`config.mk`:
```
export PLATFORM = ihp-sg13g2
export DESIGN_NAME = seg_scan_driver
export DESIGN_NICKNAME = d
export VERILOG_FILES = /design/src/rtl/seg_scan_driver.sv
export SDC_FILE = /design/constraint.sdc
export NUM_CORES = 1
export LEC_CHECK = 0
export BUFFER_PORTS_ARGS = -buffer_cell sg13g2_buf_2
export CELL_PAD_IN_SITES_DETAIL_PLACEMENT = 2
export CELL_PAD_IN_SITES_GLOBAL_PLACEMENT = 2
export CORE_UTILIZATION = 42
export CTS_BUF_LIST = sg13g2_buf_8
export CTS_CLUSTER_DIAMETER = 80
export DETAILED_ROUTE_END_ITERATION = 6
export PLACE_DENSITY = 0.95
export SYNTH_ARGS = -nofsm -noshare
export SYNTH_HDL_FRONTEND = slang
export SYNTH_SLANG_ARGS = --single-unit
```
`constraint.sdc`:
```
create_clock -name clk -period 3.15 [get_ports clk]
set_input_delay 0.315 -clock clk [delete_from_list [all_inputs] [get_ports clk]]
set_output_delay 0.315 -clock clk [all_outputs]
set_load 0.02 [all_outputs]
```
`src/rtl/seg_scan_driver.sv`:
```
// 8-digit multiplexed 7-segment scan driver; latches the packed-nibble bus once per frame.
// Optional macro SEG_DEADTIME_EN blanks the first DEAD_CYCLES cycles of every digit slot.
module seg_scan_driver #(
    parameter int unsigned SCAN_DIV       = 1000,
    parameter int unsigned SEG_ACTIVE_LOW = 1,
    parameter int unsigned DIG_ACTIVE_LOW = 1,
    parameter int unsigned DEAD_CYCLES    = 8
) (
    input  logic        clk,
    input  logic        rst,
    input  logic [31:0] seg_display,
    input  logic [7:0]  dp_mask,
    output logic [7:0]  seg_out,
    output logic [7:0]  dig_sel,
    output logic        frame_start
);

    localparam int unsigned    CNT_W   = $clog2(SCAN_DIV);
    localparam logic [CNT_W-1:0] CNT_MAX = CNT_W'(SCAN_DIV - 1);
    localparam logic [7:0]     SEG_POL = (SEG_ACTIVE_LOW != 0) ? 8'hFF : 8'h00;
    localparam logic [7:0]     DIG_POL = (DIG_ACTIVE_LOW != 0) ? 8'hFF : 8'h00;

    // WAIT: no frame latched since reset; SCAN: panel is being refreshed
    localparam logic [0:0] ST_WAIT = 1'b0;
    localparam logic [0:0] ST_SCAN = 1'b1;

    if (SCAN_DIV < 2 || SCAN_DIV > 65535) begin : g_bad_div
        $error("seg_scan_driver: SCAN_DIV must be in 2..65535");
    end
    if (DEAD_CYCLES >= SCAN_DIV) begin : g_bad_dead
        $error("seg_scan_driver: DEAD_CYCLES must be less than SCAN_DIV");
    end

    logic [0:0]       state, state_nxt;
    logic [CNT_W-1:0] cnt, cnt_nxt;
    logic [2:0]       idx, idx_nxt;
    logic [31:0]      lat_data, data_nxt;
    logic [7:0]       lat_dp, dp_nxt;
    logic             slot_tick_c;
    logic             load_c;
    logic             show_c;
    logic [3:0]       nib_c;
    logic [7:0]       seg_hi_c;
    logic [7:0]       seg_nxt, dig_nxt;

    function automatic logic [6:0] decode7(input logic [3:0] n);
        logic [6:0] s;
        case (n)
            4'h0:    s = 7'h3F;
            4'h1:    s = 7'h06;
            4'h2:    s = 7'h5B;
            4'h3:    s = 7'h4F;
            4'h4:    s = 7'h66;
            4'h5:    s = 7'h6D;
            4'h6:    s = 7'h7D;
            4'h7:    s = 7'h07;
            4'h8:    s = 7'h7F;
            4'h9:    s = 7'h6F;
            4'hA:    s = 7'h77;
            4'hB:    s = 7'h7C;
            4'hC:    s = 7'h39;
            4'hD:    s = 7'h5E;
            4'hE:    s = 7'h79;
            default: s = 7'h00;
        endcase
        return s;
    endfunction

    // Next-state, frame latch control and next output values
    always_comb begin
        state_nxt = state;
        idx_nxt   = idx;
        load_c    = 1'b0;

        slot_tick_c = (cnt == CNT_MAX);
        cnt_nxt     = slot_tick_c ? '0 : cnt + CNT_W'(1);

        case (state)
            ST_WAIT: begin
                if (slot_tick_c) begin
                    load_c    = 1'b1;
                    idx_nxt   = 3'd0;
                    state_nxt = ST_SCAN;
                end
            end
            default: begin
                if (slot_tick_c) begin
                    idx_nxt = idx + 3'd1;
                    load_c  = (idx == 3'd7);
                end
            end
        endcase

        // Outputs are computed from post-latch values so they update with the latch itself
        data_nxt = load_c ? seg_display : lat_data;
        dp_nxt   = load_c ? dp_mask : lat_dp;
        nib_c    = data_nxt[{idx_nxt, 2'b00} +: 4];
        seg_hi_c = {dp_nxt[idx_nxt], decode7(nib_c)};

`ifdef SEG_DEADTIME_EN
        show_c = (state_nxt == ST_SCAN) && (cnt_nxt >= CNT_W'(DEAD_CYCLES));
`else
        show_c = (state_nxt == ST_SCAN);
`endif

        seg_nxt = (show_c ? seg_hi_c : 8'h00) ^ SEG_POL;
        dig_nxt = (show_c ? (8'h01 << idx_nxt) : 8'h00) ^ DIG_POL;
    end

    always_ff @(posedge clk or posedge rst) begin
        if (rst) begin
            state       <= ST_WAIT;
            cnt         <= '0;
            idx         <= 3'd0;
            lat_data    <= 32'hFFFF_FFFF;
            lat_dp      <= 8'h00;
            seg_out     <= SEG_POL;
            dig_sel     <= DIG_POL;
            frame_start <= 1'b0;
        end else begin
            state       <= state_nxt;
            cnt         <= cnt_nxt;
            idx         <= idx_nxt;
            lat_data    <= data_nxt;
            lat_dp      <= dp_nxt;
            seg_out     <= seg_nxt;
            dig_sel     <= dig_nxt;
            frame_start <= load_c;
        end
    end

endmodule
```
# Word level (Yosys, flattened, before mapping)
# Memory sizes are Yosys's and may differ from the RTL's.
# Cells that the tools add are included.
totals:
  out_inout_bits: 17
  register_bits: 71
  n_memories: 1
  ram_bits: 0
  in_bits: 42
  romBits: 112
  latchBits: 0
mem_list:
  columns: ["name", "depth", "width", "rd", "rd_clocked_by_memory_dff", "wr", "line", "text"]
  rows:
  - ["(name not given)", 16, 7, 1, 0, 0, "48", "case (n)"]
op_classes:
  n_reduce_logical: 0
  n_eq_ne: 2
  bitwise: 2
  n_lt_le_gt_ge: 1
  div_mod_pow: 0
  shifts: 2
  multipliers: 0
  n_addsub: 2
  muxes: 14
op_table:
  columns: ["cell", "count"]
  rows:
  - ["$mux 32", 1]
  - ["$shiftx 32x6->4", 1]
  - ["$mux 8", 3]
  - ["$not 8->8", 2]
  - ["$add 10x1->10 const B", 1]
  - ["$eq 10x10->1 const B", 1]
  - ["$mux 10", 1]
  - ["$mux 3", 3]
  - ["$shl 1x3->8 const A", 1]
  - ["$mux 1", 5]
  - ["$lt 3x4->1 const B", 1]
  - ["$add 3x1->3 const B", 1]
  - ["$bmux 1 s3", 1]
  - ["$eq 3x3->1 const B", 1]

# Longest topological paths before layout
# Gate-level depths: netlist of the first run.
logic_depth:
  depth_word: 8
  depth_mapped: 12
  mapped_depth_nobuf: 9

# Worst setup path after synthesis of the first run
# Ideal clock, no wire load.
synth_path:
  kind: "reg-to-reg"
  start: "register cnt[5]"
  end: "register seg_out[4]"
  t_arrival_ps: 1712
  setup_ps: 129
  required_time_ps: 3021
  path_stages_with_launch: 12
  slack_ps: 1309
  period_less_slack_ps: 1841
  cell_sequence: "dfrbpq_1 > nand4_1 > nor4_2 > mux2_1 > buf_2 > nor4_1 > nor4_1 > mux2_1 > buf_2 > xor2_1 > a22oi_1 > nor2_1"
synth_via:
  elab_chain_len: 8
synth_rtl:
  columns: ["item", "line", "text"]
  rows:
  - ["from (decl)", "35", "logic [CNT_W-1:0] cnt, cnt_nxt;"]
  - ["from (signal assigned)", "122", "cnt <= cnt_nxt;"]
  - ["$eq 10x10->1 *", "75", "slot_tick_c = (cnt == CNT_MAX);"]
  - ["$mux 1 (on tied branches)", "80, 87", null]
  - ["$mux 1", "78", "case (state)"]
  - ["$mux 32", "95", "data_nxt = load_c ? seg_display : lat_data;"]
  - ["$shiftx 32x6->4", "97", "nib_c = data_nxt[{idx_nxt, 2'b00} +: 4];"]
  - ["$mem_v2 16x7", null, null]
  - ["$mux 8 *", "106", "seg_nxt = (show_c ? seg_hi_c : 8'h00) ^ SEG_POL;"]
  - ["$not 8->8 (no line) *", null, null]
  - ["to (signal assigned)", "126", "seg_out <= seg_nxt;"]
  - ["to (decl)", "13", "output logic [7:0] seg_out,"]
# Mark *: on every way between the ends. The rest lies on a longest branch, timed or not.

# Final worst setup path of the first run
layout_path:
  start: "register cnt[5]"
  end: "register seg_out[0]"
# The elaborated chain is that of the path after synthesis.

==> results.toml, run 1 <==
[cells_and_area]
drive_gt1_share_pct = 16.6
syn_to_final_growth_pct = 16.3
fillers = 943
fin_nets = 512
antennaDiodeCount = 0

[cts]
cts_tree = "done"
cts_sinks = 71
hold_buffers = 0
clkTransAtPathRegs_ps = 30
cts_made_buffers = 17
clock_path_buffers = 2
cts_resized = 0
clock_latency_ps = 230
postCtsSetupRepairBufs = 0
cts_max_level = 4
cts_root_buf = "buf_8"

[routing]
ant_nets = 0
vias = 3269
metal2Wirelength_um = 9200
drt_wl_total_um = 15700
wl_metal3_um = 6120
dr.pass1.iters = 4
wl_per_cell_um = 32.9
drc = 0
wl_metal4_um = 385
first_iter_violations = 209
viasPerCell = 6.85

[sta]
setup_viol = 0
slew_viol_final = 0
worstMarginPinSlew_ps = 547
fin_skew_ps = 8.89
finalCriticalPeriod_ps = 2850
hold_viol = 0
maxSlewHeadroom_pct = 78.2
fin_crit_sh_pct = 90.4
timing.fmax_mhz = 351
setup_ws_ps = 304
rsz0062_at_grt = "false"
drv_fanout = 1
setup_tns_ps = 0

[grt]
grt_use_total_pct = 8.65
grt-ovfl-total = 0
grt_max_degree = 17
antenna_found_initial = 0
grt_first_pass_wirelength_um = 24900
grt_pass1_vias = 3483

[die]
dieArea_sq_um = 25400
die_w_um = 159
tap_cells = 0
die_h_um = 159
row_count = 32
core_sq_um = 15000
start_util_pct = 43.3
ios = 59

[synthesis]
ys_top_cells_by_count = "dfrbpq_1, inv_1, nor3_1"
yosysUniqueCellTypes = 26
synth_warnings = 1
seq_area_frac_synth_pct = 53.6
syn-instance-count = 378
synth-seq-cells = 71
synth_top_area_cell = "dfrbpq_1"
avgSynthCellArea_sq_um = 17.2
synth_top_area_share_pct = 53.6
synth_nets = 420
synth_ff_type = "dfrbpq_1"
synth_most_common_cell = "dfrbpq_1"
synthTopCellsByArea = "dfrbpq_1, nor3_1, mux2_1, a221oi_1, nor4_1"
synth_area_sq_um = 6490

[setup_path]
cp-end-kind = "register"
crit_type = "register to register"
arrival_ps = 2940
required_ps = 3240
worstPathMaxFanout = 8
start_kind = "register"

[status]
violations = "max-fanout violations"
status = "finished with violations"

[power_and_ir_drop]
irDropWorstVdd_mv = 26.8
p_per_area_nw_per_um2 = 259
power_leakage_nw = 494

[place]
numPortBuffers = 58
routabilityCongestion = 0.506
dp_hpwl_um = 11800
dp_slack_ps = 481

[job]
drv_cap = 0

[hold_path]
worstHoldPathType = "register to register"
==> power by group <==
group / switching (mW) / internal, mW
registers: 0.00501 / 1.22
logic: 0.0397 / 0.0333
clock network: 0.259 / 0.401
==> stage by stage <==
step                util [%]  instances  hold slack, ps  power (mW)  cell area, sq um
detailed placement      47.4        451             279        1.31              7100
CTS                     50.4        477             278        1.97              7550
global route            50.4        477             264        2.02              7550
finish                  50.4        477             283        1.96              7550
global placement        47.4        451             270        1.30              7100
floorplan                  -        378             259        1.28              6490
==> path summary, 6_finish.rpt <==
kind	depth (start not counted)	slack (ps)	to	from
setup / recovery	12	300	seg_out[0]	cnt[5]
hold / removal	1	280	cnt[2]	cnt[2]
setup reg to reg	12	300	seg_out[0]	cnt[5]
hold reg to reg	1	280	cnt[2]	cnt[2]
max in group asynchronous	5	2010	lat_data[18]	rst
min in group asynchronous	2	440	seg_out[7]	rst
==> state kept, by name, indices dropped and copies added, names as in the netlist <==
name	flops
cnt	10
dig_sel	8
frame_start	1
idx	3
lat_data	32
lat_dp	8
seg_out	8
state	1
==> layout make-up <==
cell class                 instances  area, sq um  share of cell area (%)
clock inverter                     9         49.0                   0.649
multi-input combinational        238         2560                    33.9
sequential                        71         3480                    46.1
timing repair buffer             100          831                    11.0
inverter                          42          229                    3.03
clock buffer                      17          401                    5.31
==> placed cells by master (no fill, tap or decap), drive strengths merged <==
| cell type | Yosys | layout |
|---|---|---|
| a22oi | 5 | 5 |
| xor2 | 7 | 7 |
| a221oi | 18 | 18 |
| a21o | 18 | 18 |
| buf | 27 | 117 |
| or2 | 19 | 19 |
| xnor2 | 4 | 4 |
| and2 | 2 | 2 |
| a21oi | 21 | 21 |
| nor2 | 19 | 19 |
| dfrbpq | 71 | 71 |
| nor2b | 7 | 7 |
| nand3 | 7 | 7 |
| o21ai | 6 | 6 |
| mux2 | 15 | 15 |
| nor4 | 26 | 26 |
| nand2 | 16 | 16 |
| nand2b | 4 | 4 |
| or4 | 3 | 3 |
| inv | 42 | 51 |
| nor3 | 38 | 38 |
| nand4 | 3 | 3 |
==> worst max-delay path, stage by stage, from the launching register on <==
cell and delay (ps):
dfrbpq_1 230, nand4_1 260, nor4_2 310, buf_1 220, mux2_1 240, buf_1 220
nor4_1 110, nor4_1 260, mux2_1 290, buf_1 220, xnor2_1 130, nor2_1 80
nor4_2 130
==> routing by layer <==
metal	part of all wire [%]	GRT usage (%)	up-vias
Metal1	-	-	1573
Metal2	59	24.3	1626
Metal3	39	11.7	70
Metal4	2.5	0.195	0
Metal5	0	0	-
==> logic make-up (layout without fill, tap and decap cells) <==
group | count (synthesis) | count (layout) | share of synthesized area, %
AO/OA/AOI/OAI | 68 | 68 | 12.2
XOR/XNOR | 11 | 11 | 2.46
buffers and inverters | 69 | 168 | 6.93
flip-flops | 71 | 71 | 53.6
multiplexers | 15 | 15 | 4.19
AND/OR/NAND/NOR | 144 | 144 | 20.7
Power figures use the tool's default switching activity.
==> run 2: changes to the inputs <==
CELL_PAD_IN_SITES_DETAIL_PLACEMENT = 1   (was 2)
==> run 2 against run 1 <==
The run still ends with max-fanout violations unresolved. Die area unchanged. Flip-flop and latch count unchanged. Global-route usage decreased by 1.4 points. Clock power decreased by 1%. Critical path type unchanged. Utilization unchanged. Register-to-register slack improved by 170 ps. Final area unchanged. Via count decreased by 7.7%.
==> results.toml, run 2 (synthesis results as in run 1) <==
[status]
status = "finished with violations"
violations = "max-fanout violations"

[sta]
worstMarginPinSlew_ps = 546
setup_tns_ps = 0
rsz0062_at_grt = "false"
hold_ws_ps = 281
hold_viol = 0
maxSlewHeadroom_pct = 78.2
timing.fmax_mhz = 374
fin_skew_ps = 4.15
fin_crit_sh_pct = 84.9
drv_fanout = 1
finalCriticalPeriod_ps = 2670
setup_viol = 0
slew_viol_final = 0
setup_ws_ps = 476

[power_and_ir_drop]
pwr-share-seq_pct = 62.9
p_int_mw = 1.65
pwr-share-clk_pct = 33.5
switching_share_pct = 15.0
p_per_area_nw_per_um2 = 258
p_sw_uw = 292
power_leakage_nw = 456
irDropWorstVdd_mv = 2.46
combPwrFrac_pct = 3.5

[hold_path]
worstHoldPathType = "register to register"
worstHoldStart = "cnt[2]"

[cts]
clock_path_buffers = 2
cts_made_buffers = 17
hold_buffers = 0
cts_root_buf = "buf_8"
cts_tree = "done"
clock_latency_ps = 230
cts_max_level = 4
cts_sinks = 71
clkTransAtPathRegs_ps = 30
postCtsSetupRepairBufs = 0
cts_resized = 0

[grt]
grt-ovfl-total = 0
antenna_found_initial = 0
grt_use_total_pct = 7.22
grt_first_pass_wirelength_um = 21100
grt_pass1_vias = 3309
grt_max_degree = 17

[die]
tap_cells = 0
die_w_um = 159
die_h_um = 159
ios = 59
dieArea_sq_um = 25400
row_count = 32
core_sq_um = 15000
start_util_pct = 43.3

[place]
dp_slack_ps = 533
numPortBuffers = 58
dp_hpwl_um = 10100
routabilityCongestion = 0.506
place_area_sq_um = 7100

[setup_path]
cp-end-kind = "register"
slowest_stage = "nor4_2"
crit_top_cell = "buf_1"
arrival_ps = 2770
startpoint = "cnt[5]"
crit_type = "register to register"
cp_num_buf_inv = 3
crit_chain = "nand4_1 -> nor4_2 -> buf_1 -> mux2_1 -> buf_1 -> nor4_1 -> nor4_1 -> mux2_1 -> buf_1 -> xnor2_1 -> nor2_1 -> nor4_2"
worstPathMaxFanout = 8
path_delay_family = "simple AND/OR/NAND/NOR gates"
start_kind = "register"
cp_slowest_stage_delay_ps = 320
reg2reg_from = "cnt[5]"
required_ps = 3240

[cells_and_area]
fin_util_pct = 50.4
final_cell_mix = "dfrbpq_1, buf_2, inv_1, buf_1, nor3_1"
reg.largest.list = "lat_data: 32 flops, cnt: 10 flops"
drive_gt1_share_pct = 16.6
final_area_sq_um = 7550
antennaDiodeCount = 0
syn_to_final_growth_pct = 16.3
layout_commonest_cell = "dfrbpq_1"
top_register = "lat_data"
largest_reg_flops = 32
fin_nets = 512

[routing]
ant_nets = 0
drt_wl_total_um = 13000
wl_per_cell_um = 27.3
dr.pass1.iters = 4
first_iter_violations = 142
drc = 0
viasPerCell = 6.32
vias = 3017

[job]
drv_cap = 0
run 2: cell counts in the layout (fill, tap and decap cells not counted):
Identical to the previous run, type by type.
run 2: through the flow:
| step | cells | power (mW) |
|---|---|---|
| detailed placement | 451 | 1.30 |
| floorplan | 378 | 1.28 |
| CTS | 477 | 1.96 |
| global route | 477 | 2.01 |
| global placement | 451 | 1.30 |
| finish | 477 | 1.95 |
run 2: path summary, 6_finish.rpt:
check | endpoint | slack [ps] | cells after the start
worst min register to register | cnt[2] | 280 | 1
worst min-delay path | cnt[2] | 280 | 1
worst max register to register | seg_out[0] | 480 | 12
max in group asynchronous | lat_data[0] | 2030 | 5
worst max-delay path | seg_out[0] | 480 | 12
min in group asynchronous | seg_out[7] | 450 | 2
run 2: cell type report:
cell class / count / area, sq um
fill: 1015 / 7430
sequential: 71 / 3480
multi-input combinational: 238 / 2560
timing repair buffer: 100 / 831
clock buffer: 17 / 401
inverter: 42 / 229
clock inverter: 9 / 49.0
run 2: power by group through the flow:
stage | combinational (mW) | sequential (mW) | clock [mW]
6_report | 0.0688 | 1.23 | 0.652
5_1_grt | 0.0767 | 1.23 | 0.704
4_1_cts | 0.0693 | 1.23 | 0.665
3_5_place_dp | 0.0689 | 1.24 | 0
3_3_place_gp | 0.0663 | 1.23 | 0
2_1_floorplan | 0.0395 | 1.24 | 0
run 2: per-layer routing:
layer	wire, um	up-vias	GRT usage [%]
Metal5	0	-	0
Metal4	284	0	0.320
Metal3	5400	45	10.7
Metal2	7320	1403	18.9
Metal1	-	1569	-
run 2: worst reg2reg max path, delay by kind of cell, from the launching register on:
family	cells	stage delay, ps
flip-flops	1	220
buffers and inverters	3	620
XOR/XNOR	1	120
AND/OR/NAND/NOR	6	1100
multiplexers	2	470
==> run 3: changes to the inputs <==
CORE_UTILIZATION = 39   (was 42)
PLACE_DENSITY = 0.9   (was 0.95)
clock period = 2.5 ns   (was 3.15 ns; I/O delays follow)
==> run 3 against run 2 <==
The run still ends with max-fanout violations unresolved. Sequential share of layout area shrank 0.33 points. Combinational power grew 26%. Non-clock buffer count grew 6. Total power grew 26%. Utilization shrank 3.0 points. Critical endpoint unchanged. Largest power group unchanged.
==> results.toml, run 3 (synthesis results as in run 1) <==
[sta]
maxSlewHeadroom_pct = 84.2
rsz0062_at_grt = "false"
setup_tns_ps = 0
fin_skew_ps = 6.03
hold_viol = 0
hold_ws_ps = 228
setup_viol = 0
finalCriticalPeriod_ps = 2290
timing.fmax_mhz = 436
drv_fanout = 1
worstMarginPinSlew_ps = 397
slew_viol_final = 0
fin_crit_sh_pct = 91.7

[cts]
cts_root_buf = "buf_8"
clock_path_buffers = 2
cts_made_buffers = 17
cts_sinks = 71
cts_max_level = 4
hold_buffers = 0
clkTransAtPathRegs_ps = 30
cts_tree = "done"
cts_resized = 0
postCtsSetupRepairBufs = 0
clock_latency_ps = 230

[power_and_ir_drop]
irDropWorstVdd_mv = 7.00
p_sw_uw = 368
p_per_area_nw_per_um2 = 323
pwr-share-seq_pct = 62.9
combPwrFrac_pct = 3.5
p_int_mw = 2.09
pwr-share-clk_pct = 33.5
power_leakage_nw = 518
power.total_mw = 2.45
switching_share_pct = 15.0

[setup_path]
crit_chain = "nand4_1 -> or4_1 -> buf_1 -> buf_1 -> nor3_1 -> a221oi_1 -> nor4_1 -> mux2_2 -> xnor2_1 -> nor2_1 -> nor4_2"
arrival_ps = 2380
cp-end-kind = "register"
cp_num_buf_inv = 2
path_depth = 11
required_ps = 2590
crit_type = "register to register"
reg2regPathDepth = 11
cp_slowest_stage_delay_ps = 320
path_delay_family = "simple AND/OR/NAND/NOR gates"
slowest_stage = "or4_1"
worstPathMaxFanout = 8
crit_top_cell = "buf_1"
start_kind = "register"

[cells_and_area]
reg.largest.list = "lat_data: 32 flops, cnt: 10 flops"
fin_util_pct = 47.4
drive_gt1_share_pct = 17.6
largest_reg_flops = 32
layout_commonest_cell = "dfrbpq_1"
antennaDiodeCount = 0
syn_to_final_growth_pct = 17.2
fillers = 1113
final_cell_mix = "dfrbpq_1, buf_2, inv_1, buf_1, nor3_1"
top_register = "lat_data"
fin_nets = 518

[grt]
grt_pass1_vias = 3227
grt_max_degree = 17
antenna_found_initial = 0
grt_use_total_pct = 7.01
grt_first_pass_wirelength_um = 21100
grt-ovfl-total = 0

[routing]
wl_per_cell_um = 27.4
first_iter_violations = 181
viasPerCell = 6.30
vias = 3042
dr.pass1.iters = 7
ant_nets = 0
drt_wl_total_um = 13200
drc = 0

[die]
die_w_um = 164
start_util_pct = 40.4
die_h_um = 164
core_sq_um = 16000
row_count = 33
ios = 59
tap_cells = 0
dieArea_sq_um = 26900

[status]
violations = "max-fanout violations"
status = "finished with violations"

[place]
numPortBuffers = 58
routabilityCongestion = 0.490
dp_hpwl_um = 10400

[job]
drv_cap = 0

[hold_path]
worstHoldPathType = "input pin to register"
whs_path_depth = 3
run 3: cell count changes in the layout (fill, tap and decap cells not counted):
cell,before,now
mux2_1,15,12
mux2_2,0,3
buf_2,58,61
buf_1,42,45
run 3: power by group through the flow:
| stage | sequential, mW | combinational (mW) | clock (mW) |
|---|---|---|---|
| finish | 1.54 | 0.0868 | 0.823 |
| global route | 1.54 | 0.0960 | 0.880 |
| CTS | 1.54 | 0.0868 | 0.838 |
| detailed placement | 1.56 | 0.0865 | 0 |
| global placement | 1.56 | 0.0829 | 0 |
| floorplan | 1.56 | 0.0497 | 0 |
run 3: area by class of cell:
| type | instances | area [sq um] | share of cell area [%] |
|---|---|---|---|
| Sequential cell | 71 | 3480 | 45.7 |
| Multi-Input combinational cell | 238 | 2570 | 33.8 |
| Timing Repair Buffer | 106 | 880 | 11.6 |
| Clock buffer | 17 | 401 | 5.27 |
| Inverter | 42 | 229 | 3.01 |
| Clock inverter | 9 | 49.0 | 0.644 |
run 3: worst paths after layout:
path | from | slack, ps | to
min in group asynchronous | rst | 380 | frame_start
worst min-delay path | seg_display[16] | 230 | lat_data[16]
worst max register to register | cnt[6] | 210 | seg_out[0]
max in group asynchronous | rst | 1460 | lat_data[2]
worst max-delay path | cnt[6] | 210 | seg_out[0]
worst min register to register | cnt[1] | 280 | cnt[1]
run 3: metrics by stage:
| stage | setup WS, ps | instances | area, sq um |
|---|---|---|---|
| after detailed placement | 215 | 457 | 7150 |
| final | 206 | 483 | 7600 |
| after global placement | 245 | 457 | 7150 |
| after global routing | 18.7 | 483 | 7600 |
| after floorplan | 659 | 378 | 6490 |
| after CTS | 171 | 483 | 7600 |
run 3: per-layer routing:
layer / wire (um) / track usage [%]
Metal3: 5650 / 10.5
Metal5: 0 / 0
Metal4: 213 / 0
Metal2: 7350 / 18.4
run 3: worst reg2reg max path: stages (launching register included):
cell      delay (ps)
dfrbpq_1         210
nand4_1          220
or4_1            320
buf_1            160
buf_1            150
nor3_1           170
a221oi_1          80
nor4_1           260
mux2_2           250
xnor2_1          120
nor2_1            80
nor4_2           140
